File: config.mk
export PLATFORM = asap7
export DESIGN_NAME = io_port
export DESIGN_NICKNAME = d
export VERILOG_FILES = /design/src/rtl/io_pkg.sv /design/src/rtl/io_rx_fifo.sv /design/src/rtl/io_port.sv
export SDC_FILE = /design/constraint.sdc
export NUM_CORES = 1
export LEC_CHECK = 0
export ABC_AREA = 1
export BUFFER_PORTS_ARGS = -buffer_cell BUFx2_ASAP7_75t_R
export CAP_MARGIN = 40
export CORE_MARGIN = 1
export CORE_UTILIZATION = 40
export CORNER = BC
export CTS_CLUSTER_DIAMETER = 15
export DETAILED_ROUTE_END_ITERATION = 10
export PLACE_DENSITY = 0.63
export SLEW_MARGIN = 20
export SYNTH_ARGS = -nofsm -noshare
export SYNTH_HDL_FRONTEND = slang
export SYNTH_HIERARCHICAL = 1
export SYNTH_MINIMUM_KEEP_SIZE = 0
export SYNTH_SLANG_ARGS = --single-unit
File: constraint.sdc
# times in ps, capacitances in fF
create_clock -name CLK -period 195 [get_ports CLK]
set_input_delay 29.25 -clock CLK [delete_from_list [all_inputs] [get_ports CLK]]
set_output_delay 29.25 -clock CLK [all_outputs]
set_load 2 [all_outputs]
File: src/rtl/io_pkg.sv
// Shared constants and TX state encoding for the io_port block.
package io_pkg;

  localparam int RX_DEPTH_DEFAULT = 4;

  typedef enum logic {
    IDLE = 1'b0,
    SEND = 1'b1
  } tx_state_e;

endpackage

File: src/rtl/io_rx_fifo.sv
// Receive byte FIFO: registered pointers/count, combinational head read (0x00 when empty).
module io_rx_fifo
  import io_pkg::*;
#(
  parameter int DEPTH = RX_DEPTH_DEFAULT,
  localparam int AW   = $clog2(DEPTH)
) (
  input  logic          clk_i,
  input  logic          rst_n_i,
  input  logic          push_i,
  input  logic [7:0]    wdata_i,
  input  logic          pop_i,
  output logic          full_o,
  output logic          empty_o,
  output logic [7:0]    head_o,
  output logic [AW:0]   count_o
);

  localparam logic [AW:0] FULL_CNT = (AW + 1)'(DEPTH);

  logic [7:0]    mem_q [DEPTH];
  logic [AW-1:0] wr_ptr_q, wr_ptr_d;
  logic [AW-1:0] rd_ptr_q, rd_ptr_d;
  logic [AW:0]   count_q, count_d;
  logic          do_push, do_pop;

  assign full_o  = (count_q == FULL_CNT);
  assign empty_o = (count_q == '0);
  assign count_o = count_q;
  assign head_o  = empty_o ? 8'h00 : mem_q[rd_ptr_q];

  // Requests against a full/empty FIFO are dropped here so callers need not gate them.
  assign do_push = push_i && !full_o;
  assign do_pop  = pop_i && !empty_o;

  always_comb begin
    wr_ptr_d = wr_ptr_q;
    rd_ptr_d = rd_ptr_q;
    count_d  = count_q;
    if (do_push) wr_ptr_d = wr_ptr_q + 1'b1;
    if (do_pop)  rd_ptr_d = rd_ptr_q + 1'b1;
    if (do_push && !do_pop)      count_d = count_q + 1'b1;
    else if (!do_push && do_pop) count_d = count_q - 1'b1;
  end

  always_ff @(posedge clk_i or negedge rst_n_i) begin
    if (!rst_n_i) begin
      wr_ptr_q <= '0;
      rd_ptr_q <= '0;
      count_q  <= '0;
    end else begin
      wr_ptr_q <= wr_ptr_d;
      rd_ptr_q <= rd_ptr_d;
      count_q  <= count_d;
    end
  end

  always_ff @(posedge clk_i) begin
    if (do_push) mem_q[wr_ptr_q] <= wdata_i;
  end

endmodule

File: src/rtl/io_port.sv
// CPU-facing I/O port: buffered receive path, single-byte transmit FSM and interrupt enable.
module io_port
  import io_pkg::*;
#(
  parameter int RX_DEPTH = RX_DEPTH_DEFAULT
) (
  input  logic       CLK,
  input  logic       RESET_N,
  input  logic       INP,
  input  logic       OUT,
  input  logic [7:0] OUT_DATA,
  input  logic       ION,
  input  logic       IOF,
  input  logic       INTACK,
  output logic [7:0] INPR,
  output logic       FGI,
  output logic       FGO,
  output logic       IEN,
  output logic       IRQ,
  input  logic       DEV_RX_VALID,
  input  logic [7:0] DEV_RX_DATA,
  output logic       DEV_RX_READY,
  output logic       DEV_TX_VALID,
  output logic [7:0] DEV_TX_DATA,
  input  logic       DEV_TX_READY
);

  localparam int AW = $clog2(RX_DEPTH);

  logic          rx_full, rx_empty;
  logic [AW:0]   rx_count;
  tx_state_e     state_q, state_d;
  logic [7:0]    outr_q, outr_d;
  logic          ien_q, ien_d;

  io_rx_fifo #(.DEPTH(RX_DEPTH)) u_rx_fifo (
    .clk_i   (CLK),
    .rst_n_i (RESET_N),
    .push_i  (DEV_RX_VALID),
    .wdata_i (DEV_RX_DATA),
    .pop_i   (INP),
    .full_o  (rx_full),
    .empty_o (rx_empty),
    .head_o  (INPR),
    .count_o (rx_count)
  );

  assign DEV_RX_READY = !rx_full;
  assign FGI          = !rx_empty;

  always_comb begin
    state_d = state_q;
    outr_d  = outr_q;
    case (state_q)
      IDLE: if (OUT) begin
        outr_d  = OUT_DATA;
        state_d = SEND;
      end
      SEND: if (DEV_TX_READY) state_d = IDLE;
      default: state_d = IDLE;
    endcase
  end

  // Clearing sources take priority over a same-cycle ION.
  always_comb begin
    ien_d = ien_q;
    if (IOF || INTACK) ien_d = 1'b0;
    else if (ION)      ien_d = 1'b1;
  end

  always_ff @(posedge CLK or negedge RESET_N) begin
    if (!RESET_N) begin
      state_q <= IDLE;
      outr_q  <= 8'h00;
      ien_q   <= 1'b0;
    end else begin
      state_q <= state_d;
      outr_q  <= outr_d;
      ien_q   <= ien_d;
    end
  end

  assign FGO          = (state_q == IDLE);
  assign DEV_TX_VALID = (state_q == SEND);
  assign DEV_TX_DATA  = outr_q;
  assign IEN          = ien_q;
  assign IRQ          = ien_q && (FGI || FGO);

endmodule

=== Word-level counts from Yosys, hierarchy flattened ===
Memory sizes are Yosys's and may differ from the RTL's.
Cells that the tools add are included.

* $add $sub $neg: 4
* Eq/ne operators: 1
* Multiplexer cells: 10
* Bitwise logic cells: 1
* Reductions and logical operators: 15

{| class="wikitable"
|+ Operator list
! operator !! number
|-
| $mux 8 || 1
|-
| $mux 1 || 6
|-
| $mux 3 || 2
|-
| $logic_and 1x1->1 || 5
|-
| $add 2x1->2 const B || 2
|-
| $logic_not 1->1 || 4
|-
| $reduce_bool 2->1 || 2
|-
| $add 3x1->3 const B || 1
|-
| $eq 3x3->1 const B || 1
|-
| $logic_not 3->1 || 1
|-
| $sub 3x1->3 const B || 1
|-
| $logic_or 1x1->1 || 2
|-
| $pmux 1 s2 || 1
|-
| $reduce_and 2->1 || 1
|-
| $not 1->1 || 1
|}

* Flip-flop bits (word level): 17
* Memory bits (writable): 32
* Input bits: 25
* Output and inout port bits: 22
* Word-level logic and storage cells: 38
* Memories: 1

{| class="wikitable"
|+ Memories
! name !! words !! bits a word !! rd ports !! clocked after Yosys merged registers in !! write ports !! line !! RTL
|-
| u_rx_fifo.mem_q || 4 || 8 || 1 || 0 || 1 || io_rx_fifo.sv:21 || <nowiki>logic [7:0] mem_q [DEPTH];</nowiki>
|}

=== Longest topological paths before layout ===
Gate-level depths: netlist of the first run.

* Depth after elaboration: 7
* Gate-level depth with buffers: 7
* Depth with buffers taken out: 6

=== Hierarchy ===
The synthesis of the first run kept the hierarchy.

{| class="wikitable"
|+ By module, submodules not included
! module !! instances !! cells an instance !! area an instance (um^2)
|-
| io_rx_fifo || 1 || 202 || 27.702
|-
| io_port || 1 || 66 || 9.200
|}

=== Worst setup path after synthesis of the first run ===
No wires, ideal clock.

* Path kind: register -> register
* From: register u_rx_fifo.count_q[1] (netlist: u_rx_fifo/count_o[1])
* To: memory u_rx_fifo.mem_q[0][5]
* Library setup time: 15.0 ps
* Arrival time: 178.9 ps
* Required time: 180.0 ps
* Path slack: 1.1 ps
* Stages on the path, launching flop included: 8
* Period minus slack after synthesis: 193.9 ps
* Cell sequence: DFFASRHQNx1 NAND2x2 OAI21x1 INVx3 NAND2x2 BUFx6f NAND2x1 OA21x2

* Cells in the longest elaborated chain, start to end: 5

{| class="wikitable"
|+ Ends and longest elaborated chain
! item !! line !! RTL
|-
| start: declaration || io_rx_fifo.sv:24 || <nowiki>logic [AW:0] count_q, count_d;</nowiki>
|-
| start signal: assignment || io_rx_fifo.sv:54 || <nowiki>count_q <= count_d;</nowiki>
|-
| $eq 3x3->1 || io_rx_fifo.sv:27 || <nowiki>assign full_o = (count_q == FULL_CNT);</nowiki>
|-
| $logic_not 1->1 || io_rx_fifo.sv:33 || <nowiki>assign do_push = push_i && !full_o;</nowiki>
|-
| $logic_and 1x1->1 || io_rx_fifo.sv:33 ||
|-
| $mux 1 || io_rx_fifo.sv:59 || <nowiki>if (do_push) mem_q[wr_ptr_q] <= wdata_i;</nowiki>
|-
| $mux 1 (not written as such) || io_rx_fifo.sv:59 ||
|-
| end: declaration || io_rx_fifo.sv:21 ||
|}

No other way between the ends.

=== Worst setup path in the final report of the first run ===
* From: register u_rx_fifo.rd_ptr_q[1]
* To: output port INPR[2]

* Cells in the longest elaborated chain, start to end: 2

{| class="wikitable"
|+ Ends and longest elaborated chain
! item !! line !! RTL
|-
| start: declaration || io_rx_fifo.sv:23 || <nowiki>logic [AW-1:0] rd_ptr_q, rd_ptr_d;</nowiki>
|-
| start signal: assignment || io_rx_fifo.sv:53 || <nowiki>rd_ptr_q <= rd_ptr_d;</nowiki>
|-
| $mem_v2 4x8 || n/a ||
|-
| $mux 8 || io_rx_fifo.sv:30 || <nowiki>assign head_o = empty_o ? 8'h00 : mem_q[rd_ptr_q];</nowiki>
|-
| end: declaration || io_port.sv:15 || <nowiki>output logic [7:0] INPR,</nowiki>
|}

No other way between the ends.

==> key figures, run 1 <==
Drt
  • DRT antenna net count: 0
  • Total number of vias: 2587
  • DR WL/cell: 1.58 µm
  • WL final: 689 µm
  • Drt pass-1 iters: 4
  • DR iter-0 viols: 97
  • Via density: 5.92
  • Remaining DRCs: 0

Cells and area
  • Diode count: 0
  • Fill cells: 478
  • P&R area growth vs syn: 26.2%
  • Final instance area: 46.6 µm²
  • Share of layout cells above drive strength 1: 37.9%
  • Final Core Density: 51.5%
  • Cell Count, Final, Fillers Out: 437
  • Nets: 391

Power and ir drop
  • Clk network pwr share: 11.2%
  • Gate power share: 55.1%
  • Flop pwr share: 33.8%
  • P_leak: 24.2 nW
  • Switch share: 37.9%
  • Peak supply drop: 11.9 mV
  • NetSw: 0.867 mW
  • Internal: 1.42 mW
  • Power Density: 49200 mW/mm²

Synth
  • Post-synth cell types: 25
  • Most frequent cell after synthesis: AO21x1
  • Async SR Flop Fraction: 34.7%
  • Gate count of the mapped netlist: 268
  • Syn Std Cell Area: 36.9 µm²
  • Top FF cell, synth: DFFHQNx1
  • Top-area cell type share of the netlist area: 25.3%
  • Flops & latches, synth: 49
  • Top cells by area, synth: DFFHQNx1, DFFASRHQNx1, AO21x1, OAI21x1, AOI21x1
  • Synth area leader: DFFHQNx1
  • Warnings, synthesis: 33
  • Commonest cells post-synth: AO21x1, INVx1, DFFHQNx1
  • Seq/Total Area, Yosys: 42.7%
  • Syn avg cell area: 0.138 µm²

Global routing
  • Total Routing Usage GR: 6.20%
  • Remaining Overflow, GRT: 0
  • Largest net degree at the start of global routing: 20
  • First-pass GRT wire length: 1090 µm
  • Vias in the first global route: 2361

Timing
  • Final min period: 213 ps
  • Max-slew headroom: 76.1%
  • Slew Viols, Final: 0
  • Highest clock rate: 4700 MHz
  • Setup Skew: 3.75 ps
  • Final Cycle Share: 109%
  • Final hold vios: 0
  • Final WS setup: -17.7 ps
  • Worst-margin pin slew: 76.4 ps
  • Setup TNS: -133 ps
  • Unrepaired setup endpoints after global routing: yes
  • Endpoints failing setup: 9
  • Hold WS: 2.06 ps

Worst hold path
  • Worst hold path depth: 3
  • Hold Crit Class: in2reg

CTS
  • Htree depth: 2
  • CTS clk-pin slew, worst paths: 34 ps
  • Num CTS Buffers: 5
  • CTS tree: built
  • Clock insertion delay at the later pin of the skew report: 42 ps
  • Clk sinks: 49
  • CTS max path bufs: 2
  • CTS root buffer: BUFx2

Floorplanning
  • Die height: 11.6 µm
  • Initial Util: 40.9%
  • Die area: 135 µm²
  • Core footprint: 90.3 µm²
  • Die Width: 11.6 µm
  • Cell Rows: 35
  • I/O pin total: 47

Setup path
  • FF-to-FF path depth: 7
  • Critical R2R Capture: u_rx_fifo/mem_q[0][5]
  • Critical path type: reg2out
  • FF-to-FF Start: u_rx_fifo/count_o[0]
  • Worst EP arrival: 183 ps
  • Critical Path Sink: INPR[2]
  • Internal reg-to-reg setup slack: 6 ps
  • Maximum fanout along the worst path: 13
  • Data required time at the worst endpoint: 166 ps
  • Worst Setup Start Kind: flop
  • Worst setup EP type: primary output
  • Setup crit start: u_rx_fifo/rd_ptr_q[1]

Placed design
  • Dpl hpwl: 479 µm
  • Final Wtd Congestion: 0.543
  • Cell area after placement: 42.3 µm²
  • DP Cell Count: 397
  • Buffers on Ports: 46

Status
  • Run status: complete, but fails checks
  • Failing checks: setup timing

Flow run
  • Max cap viols: 0
what timing repair did:
| action | 4_1_cts | 5_1_grt |
|---|---|---|
| hold endpoints to repair | 34 | 18 |
| cloned | 0 | 2 |
| hold buffers | 14 | 6 |
| gates resized for setup | 12 | 4 |
| setup buffers | 8 | 2 |
| pin swaps | 4 | 8 |
| endpoints found under the setup margin | 9 | 25 |
per-layer routing:
metal	wire [µm]	track usage (%)	part of all wire, %	vias to the layer above
M3	316	11.1	46	125
M5	32	2.48	4.6	0
M7	0	0	0	-
M2	288	15.5	42	1375
M1	-	-	-	1049
M6	0	0	0	0
M4	51	1.45	7.4	38
critical path: stages (launching register included):
cell and delay [ps]:
DFFASRHQNx1 55, INVx3 18, AO21x1 20, AO21x1 19
AOI21x1 10, BUFx3 15
layout by cell type, fill, tap and decap left out, types with 8 or more instances in the layout:
master       count
BUFx3           26
AO21x1          49
DFFHQNx1        32
DFFASRHQNx1     17
AOI21x1         19
OAI21x1         20
INVx1           32
NAND2x2          8
OA21x2          17
TIEHIx1         17
BUFx2           62
NAND3x1          9
NAND2x1         25
worst min-delay path by stage:
stage	startpoint	endpoint
2_1_floorplan	RESET_N	DEV_TX_DATA[0]
3_3_place_gp	RESET_N	DEV_TX_DATA[4]
3_5_place_dp	RESET_N	DEV_TX_DATA[4]
4_1_cts	DEV_RX_DATA[3]	u_rx_fifo/mem_q[2][3]
5_1_grt	OUT_DATA[6]	DEV_TX_DATA[6]
6_report	OUT_DATA[6]	DEV_TX_DATA[6]
stage by stage:
| step | setup WS (ps) | total power [mW] |
|---|---|---|
| floorplan | 1.06 | 1.73 |
| global placement | 11.9 | 1.93 |
| detailed placement | 10.0 | 1.94 |
| CTS | -17.4 | 2.27 |
| global route | -23.3 | 2.37 |
| finish | -17.7 | 2.29 |
sequential cells by signal, summed over array words and instances, names as in the netlist:
signal	flops
u_rx_fifo/rd_ptr_q	2
u_rx_fifo/count_o	3
IEN	1
DEV_TX_VALID	1
u_rx_fifo/wr_ptr_q	2
DEV_TX_DATA	8
u_rx_fifo/mem_q	32
final cells by class:
cell class	instances	area, µm²	share of cell area (%)
clock buffers	7	0.919	1.97
well taps	70	2.04	4.38
repair buffers	88	7.16	15.4
flip-flops and latches	49	15.8	33.9
inverters	37	1.72	3.70
tie cells	17	0.744	1.60
multi-input cells	168	17.9	38.4
clock inverters	1	0.321	0.689
cell families (layout without fill, tap and decap cells):
logic type / count (synthesis) / in the layout / synth area share (%)
buffers and inverters: 51 / 133 / 9.36
other: 2 / 17 / 0.237
DFF: 49 / 49 / 42.7
AOI/OAI and AO/OA: 105 / 105 / 28.6
and+or+nand+nor: 54 / 56 / 16.0
xor gates and xnor gates: 7 / 7 / 3.04
power by group through the flow:
| stage | Sequential [mW] | Clock [mW] | Combinational, mW |
|---|---|---|---|
| 6_report | 0.772 | 0.255 | 1.26 |
| 5_1_grt | 0.782 | 0.270 | 1.31 |
| 4_1_cts | 0.772 | 0.259 | 1.24 |
| 3_5_place_dp | 0.792 | 0 | 1.15 |
| 3_3_place_gp | 0.791 | 0 | 1.14 |
| 2_1_floorplan | 0.781 | 0 | 0.945 |
(Power assumes the default switching activity.)
==> run 2: changes to the inputs <==
--- a/config.mk
+++ b/config.mk
@@ -9,11 +9,11 @@
 export BUFFER_PORTS_ARGS = -buffer_cell BUFx2_ASAP7_75t_R
 export CAP_MARGIN = 40
 export CORE_MARGIN = 1
-export CORE_UTILIZATION = 40
+export CORE_UTILIZATION = 45
 export CORNER = BC
 export CTS_CLUSTER_DIAMETER = 15
 export DETAILED_ROUTE_END_ITERATION = 10
-export PLACE_DENSITY = 0.63
+export PLACE_DENSITY = 0.69
 export SLEW_MARGIN = 20
 export SYNTH_ARGS = -nofsm -noshare
 export SYNTH_HDL_FRONTEND = slang
==> run 2 against run 1 <==
The flow still finishes with violations (setup timing). First-iteration DRC count down 53%. Total power rose by 0.65%. Clock power barely moved. Clock skew up 0.63 ps.
==> key figures, run 2 (same netlist as run 1, synthesis figures left out) <==
Status
  • Run status: complete, but fails checks (unchanged)
  • Failing checks: setup timing (unchanged)

Power and ir drop
  • Peak supply drop: 10.9 mV (was 11.9 mV)
  • Clk network pwr share: 11.0% (was 11.2%)
  • NetSw: 0.872 mW (was 0.867 mW)
  • Power Density: 49100 mW/mm² (was 49200 mW/mm²)
  • Internal: 1.43 mW (was 1.42 mW)
  • Gate power share: 55.3% (was 55.1%)
  • Final Power: 2.30 mW (was 2.29 mW)
  • Flop pwr share: 33.6% (was 33.8%)
  • P_leak: 24.5 nW (was 24.2 nW)
  • Switch share: 37.8% (was 37.9%)

Floorplanning
  • I/O pin total: 47 (unchanged)
  • Initial Util: 45.9% (was 40.9%)
  • Die area: 122 µm² (was 135 µm²)
  • Die height: 11.1 µm (was 11.6 µm)
  • Cell Rows: 33 (was 35)
  • Core footprint: 80.4 µm² (was 90.3 µm²)
  • Die Width: 11.1 µm (was 11.6 µm)

Timing
  • Unrepaired setup endpoints after global routing: yes (unchanged)
  • Final Cycle Share: 107% (was 109%)
  • Final min period: 209 ps (was 213 ps)
  • Slew Viols, Final: 0 (unchanged)
  • Max-slew headroom: 76.5% (was 76.1%)
  • Highest clock rate: 4790 MHz (was 4700 MHz)
  • Worst-margin pin slew: 75.3 ps (was 76.4 ps)
  • Final hold vios: 0 (unchanged)
  • Setup Skew: 4.39 ps (was 3.75 ps)
  • Final WS setup: -13.6 ps (was -17.7 ps)
  • Endpoints failing setup: 9 (unchanged)

Drt
  • DR iter-0 viols: 46 (was 97)
  • Remaining DRCs: 0 (unchanged)
  • DRT antenna net count: 0 (unchanged)
  • Drt pass-1 iters: 3 (was 4)
  • DR WL/cell: 1.61 µm (was 1.58 µm)
  • Total number of vias: 2639 (was 2587)
  • WL final: 707 µm (was 689 µm)
  • Via density: 6.01 (was 5.92)

Cells and area
  • Share of layout cells above drive strength 1: 38.6% (was 37.9%)
  • Fill cells: 433 (was 478)
  • P&R area growth vs syn: 27.2% (was 26.2%)
  • Nets: 397 (was 391)
  • Most frequent cells in the layout: BUFx2, AO21x1, INVx1 (was BUFx2, AO21x1, INVx1, DFFHQNx1, BUFx3)
  • Max FFs per register: 32 (unchanged)
  • Commonest non-fill, non-tap cell in the layout: BUFx2 (unchanged)
  • Largest Register: u_rx_fifo/mem_q (unchanged)
  • Cell Count, Final, Fillers Out: 439 (was 437)
  • Diode count: 0 (unchanged)

CTS
  • CTS tree: built (unchanged)
  • Num CTS Buffers: 5 (unchanged)
  • Htree depth: 2 (unchanged)
  • Clock insertion delay at the later pin of the skew report: 42 ps (about the same)
  • Clk sinks: 49 (unchanged)
  • CTS root buffer: BUFx2 (unchanged)
  • CTS max path bufs: 2 (unchanged)
  • CTS clk-pin slew, worst paths: 34 ps (about the same)

Global routing
  • Remaining Overflow, GRT: 0 (unchanged)
  • First-pass GRT wire length: 1100 µm (was 1090 µm)
  • Vias in the first global route: 2446 (was 2361)
  • Total Routing Usage GR: 6.88% (was 6.20%)
  • Largest net degree at the start of global routing: 20 (unchanged)

Placed design
  • Final Wtd Congestion: 0.515 (was 0.543)
  • Dpl hpwl: 476 µm (was 479 µm)
  • DP Cell Count: 395 (was 397)
  • Buffers on Ports: 46 (unchanged)

Setup path
  • CP Cell Sequence: INVx1, BUFx3, AO21x1, AO21x1, AOI21x1, BUFx3 (was INVx3, AO21x1, AO21x1, AOI21x1, BUFx3)
  • Worst Setup Start Kind: flop (unchanged)
  • Worst EP arrival: 179 ps (was 183 ps)
  • Worst setup EP type: primary output (unchanged)
  • Critical path type: reg2out (unchanged)
  • Data required time at the worst endpoint: 166 ps (about the same)
  • Slowest cell on the critical path: DFFASRHQNx1 (unchanged)
  • Maximum fanout along the worst path: 7 (was 13)
  • Critical path's largest stage delay: 49 ps (was 55 ps)

Worst hold path
  • Hold Crit Class: in2reg (unchanged)

Flow run
  • Max cap viols: 0 (unchanged)
## run 2: final timing paths
check | start | endpoint | slack (ps) | cells past startpoint
setup / recovery | u_rx_fifo/rd_ptr_q[1] | INPR[3] | -14 | 6
hold / removal | OUT_DATA[1] | DEV_TX_DATA[1] | 2 | 3
setup reg to reg | u_rx_fifo/count_o[1] | u_rx_fifo/mem_q[0][7] | 3 | 7
hold reg to reg | u_rx_fifo/mem_q[1][6] | u_rx_fifo/mem_q[1][6] | 44 | 2
max in group asynchronous | RESET_N | DEV_TX_VALID | 139 | 5
min in group asynchronous | RESET_N | u_rx_fifo/wr_ptr_q[1] | 10 | 4
## run 2: cell type report
cell class	count	area [µm²]	area share, %
Sequential cell	49	15.8	33.6
Tie cell	17	0.744	1.58
Timing Repair Buffer	94	7.65	16.3
Inverter	37	1.68	3.57
Multi-Input combinational cell	168	17.9	38.2
Clock inverter	1	0.321	0.683
Clock buffer	7	0.919	1.96
Tap cell	66	1.92	4.10
## run 2: critical path, delay by kind of cell (launching register included)
kind / cells / cell delay (ps)
buffers and inverters: 3 / 44
AO/OA/AOI/OAI: 3 / 42
flip-flops: 1 / 49
## run 2: repair_timing
item	4_1_cts	5_1_grt
pin swaps	17	7
hold buffers	18	5
setup endpoints to repair	9	40
setup buffers	5	6
cloned	0	2
endpoints found under the hold margin	33	9
gates resized for setup	10	5
## run 2: through the flow
| step | cell area (µm²) | setup slack, ps | util [%] | setup TNS [ps] | hold WS (ps) |
|---|---|---|---|---|---|
| finish | 46.9 | -13.6 | 58.4 | -108 | 2.40 |
| global route | 46.9 | -23.6 | 58.4 | -194 | 0.352 |
| CTS | 45.6 | -16.1 | 56.7 | -127 | 0.0984 |
| detailed placement | 42.4 | 12.7 | 52.8 | 0 | 36.8 |
| global placement | 42.4 | 14.4 | 52.8 | 0 | 36.9 |
| floorplan | 37.6 | 1.06 | - | 0 | 12.3 |
## run 2: power by group through the flow
stage | registers, mW | clock network (mW) | logic, mW
detailed placement | 0.791 | 0 | 1.16
global route | 0.785 | 0.267 | 1.33
finish | 0.775 | 0.254 | 1.27
global placement | 0.791 | 0 | 1.15
floorplan | 0.781 | 0 | 0.945
CTS | 0.775 | 0.258 | 1.23
## run 2: per-layer routing
| metal | part of all wire, % | wire length (µm) | global-route usage (%) |
|---|---|---|---|
| M2 | 40 | 281 | 15.9 |
| M3 | 48 | 338 | 13.7 |
| M4 | 7.5 | 53 | 1.77 |
| M5 | 4.7 | 33 | 2.32 |
| M6 | 0 | 0 | 0 |
| M7 | 0 | 0 | 0 |
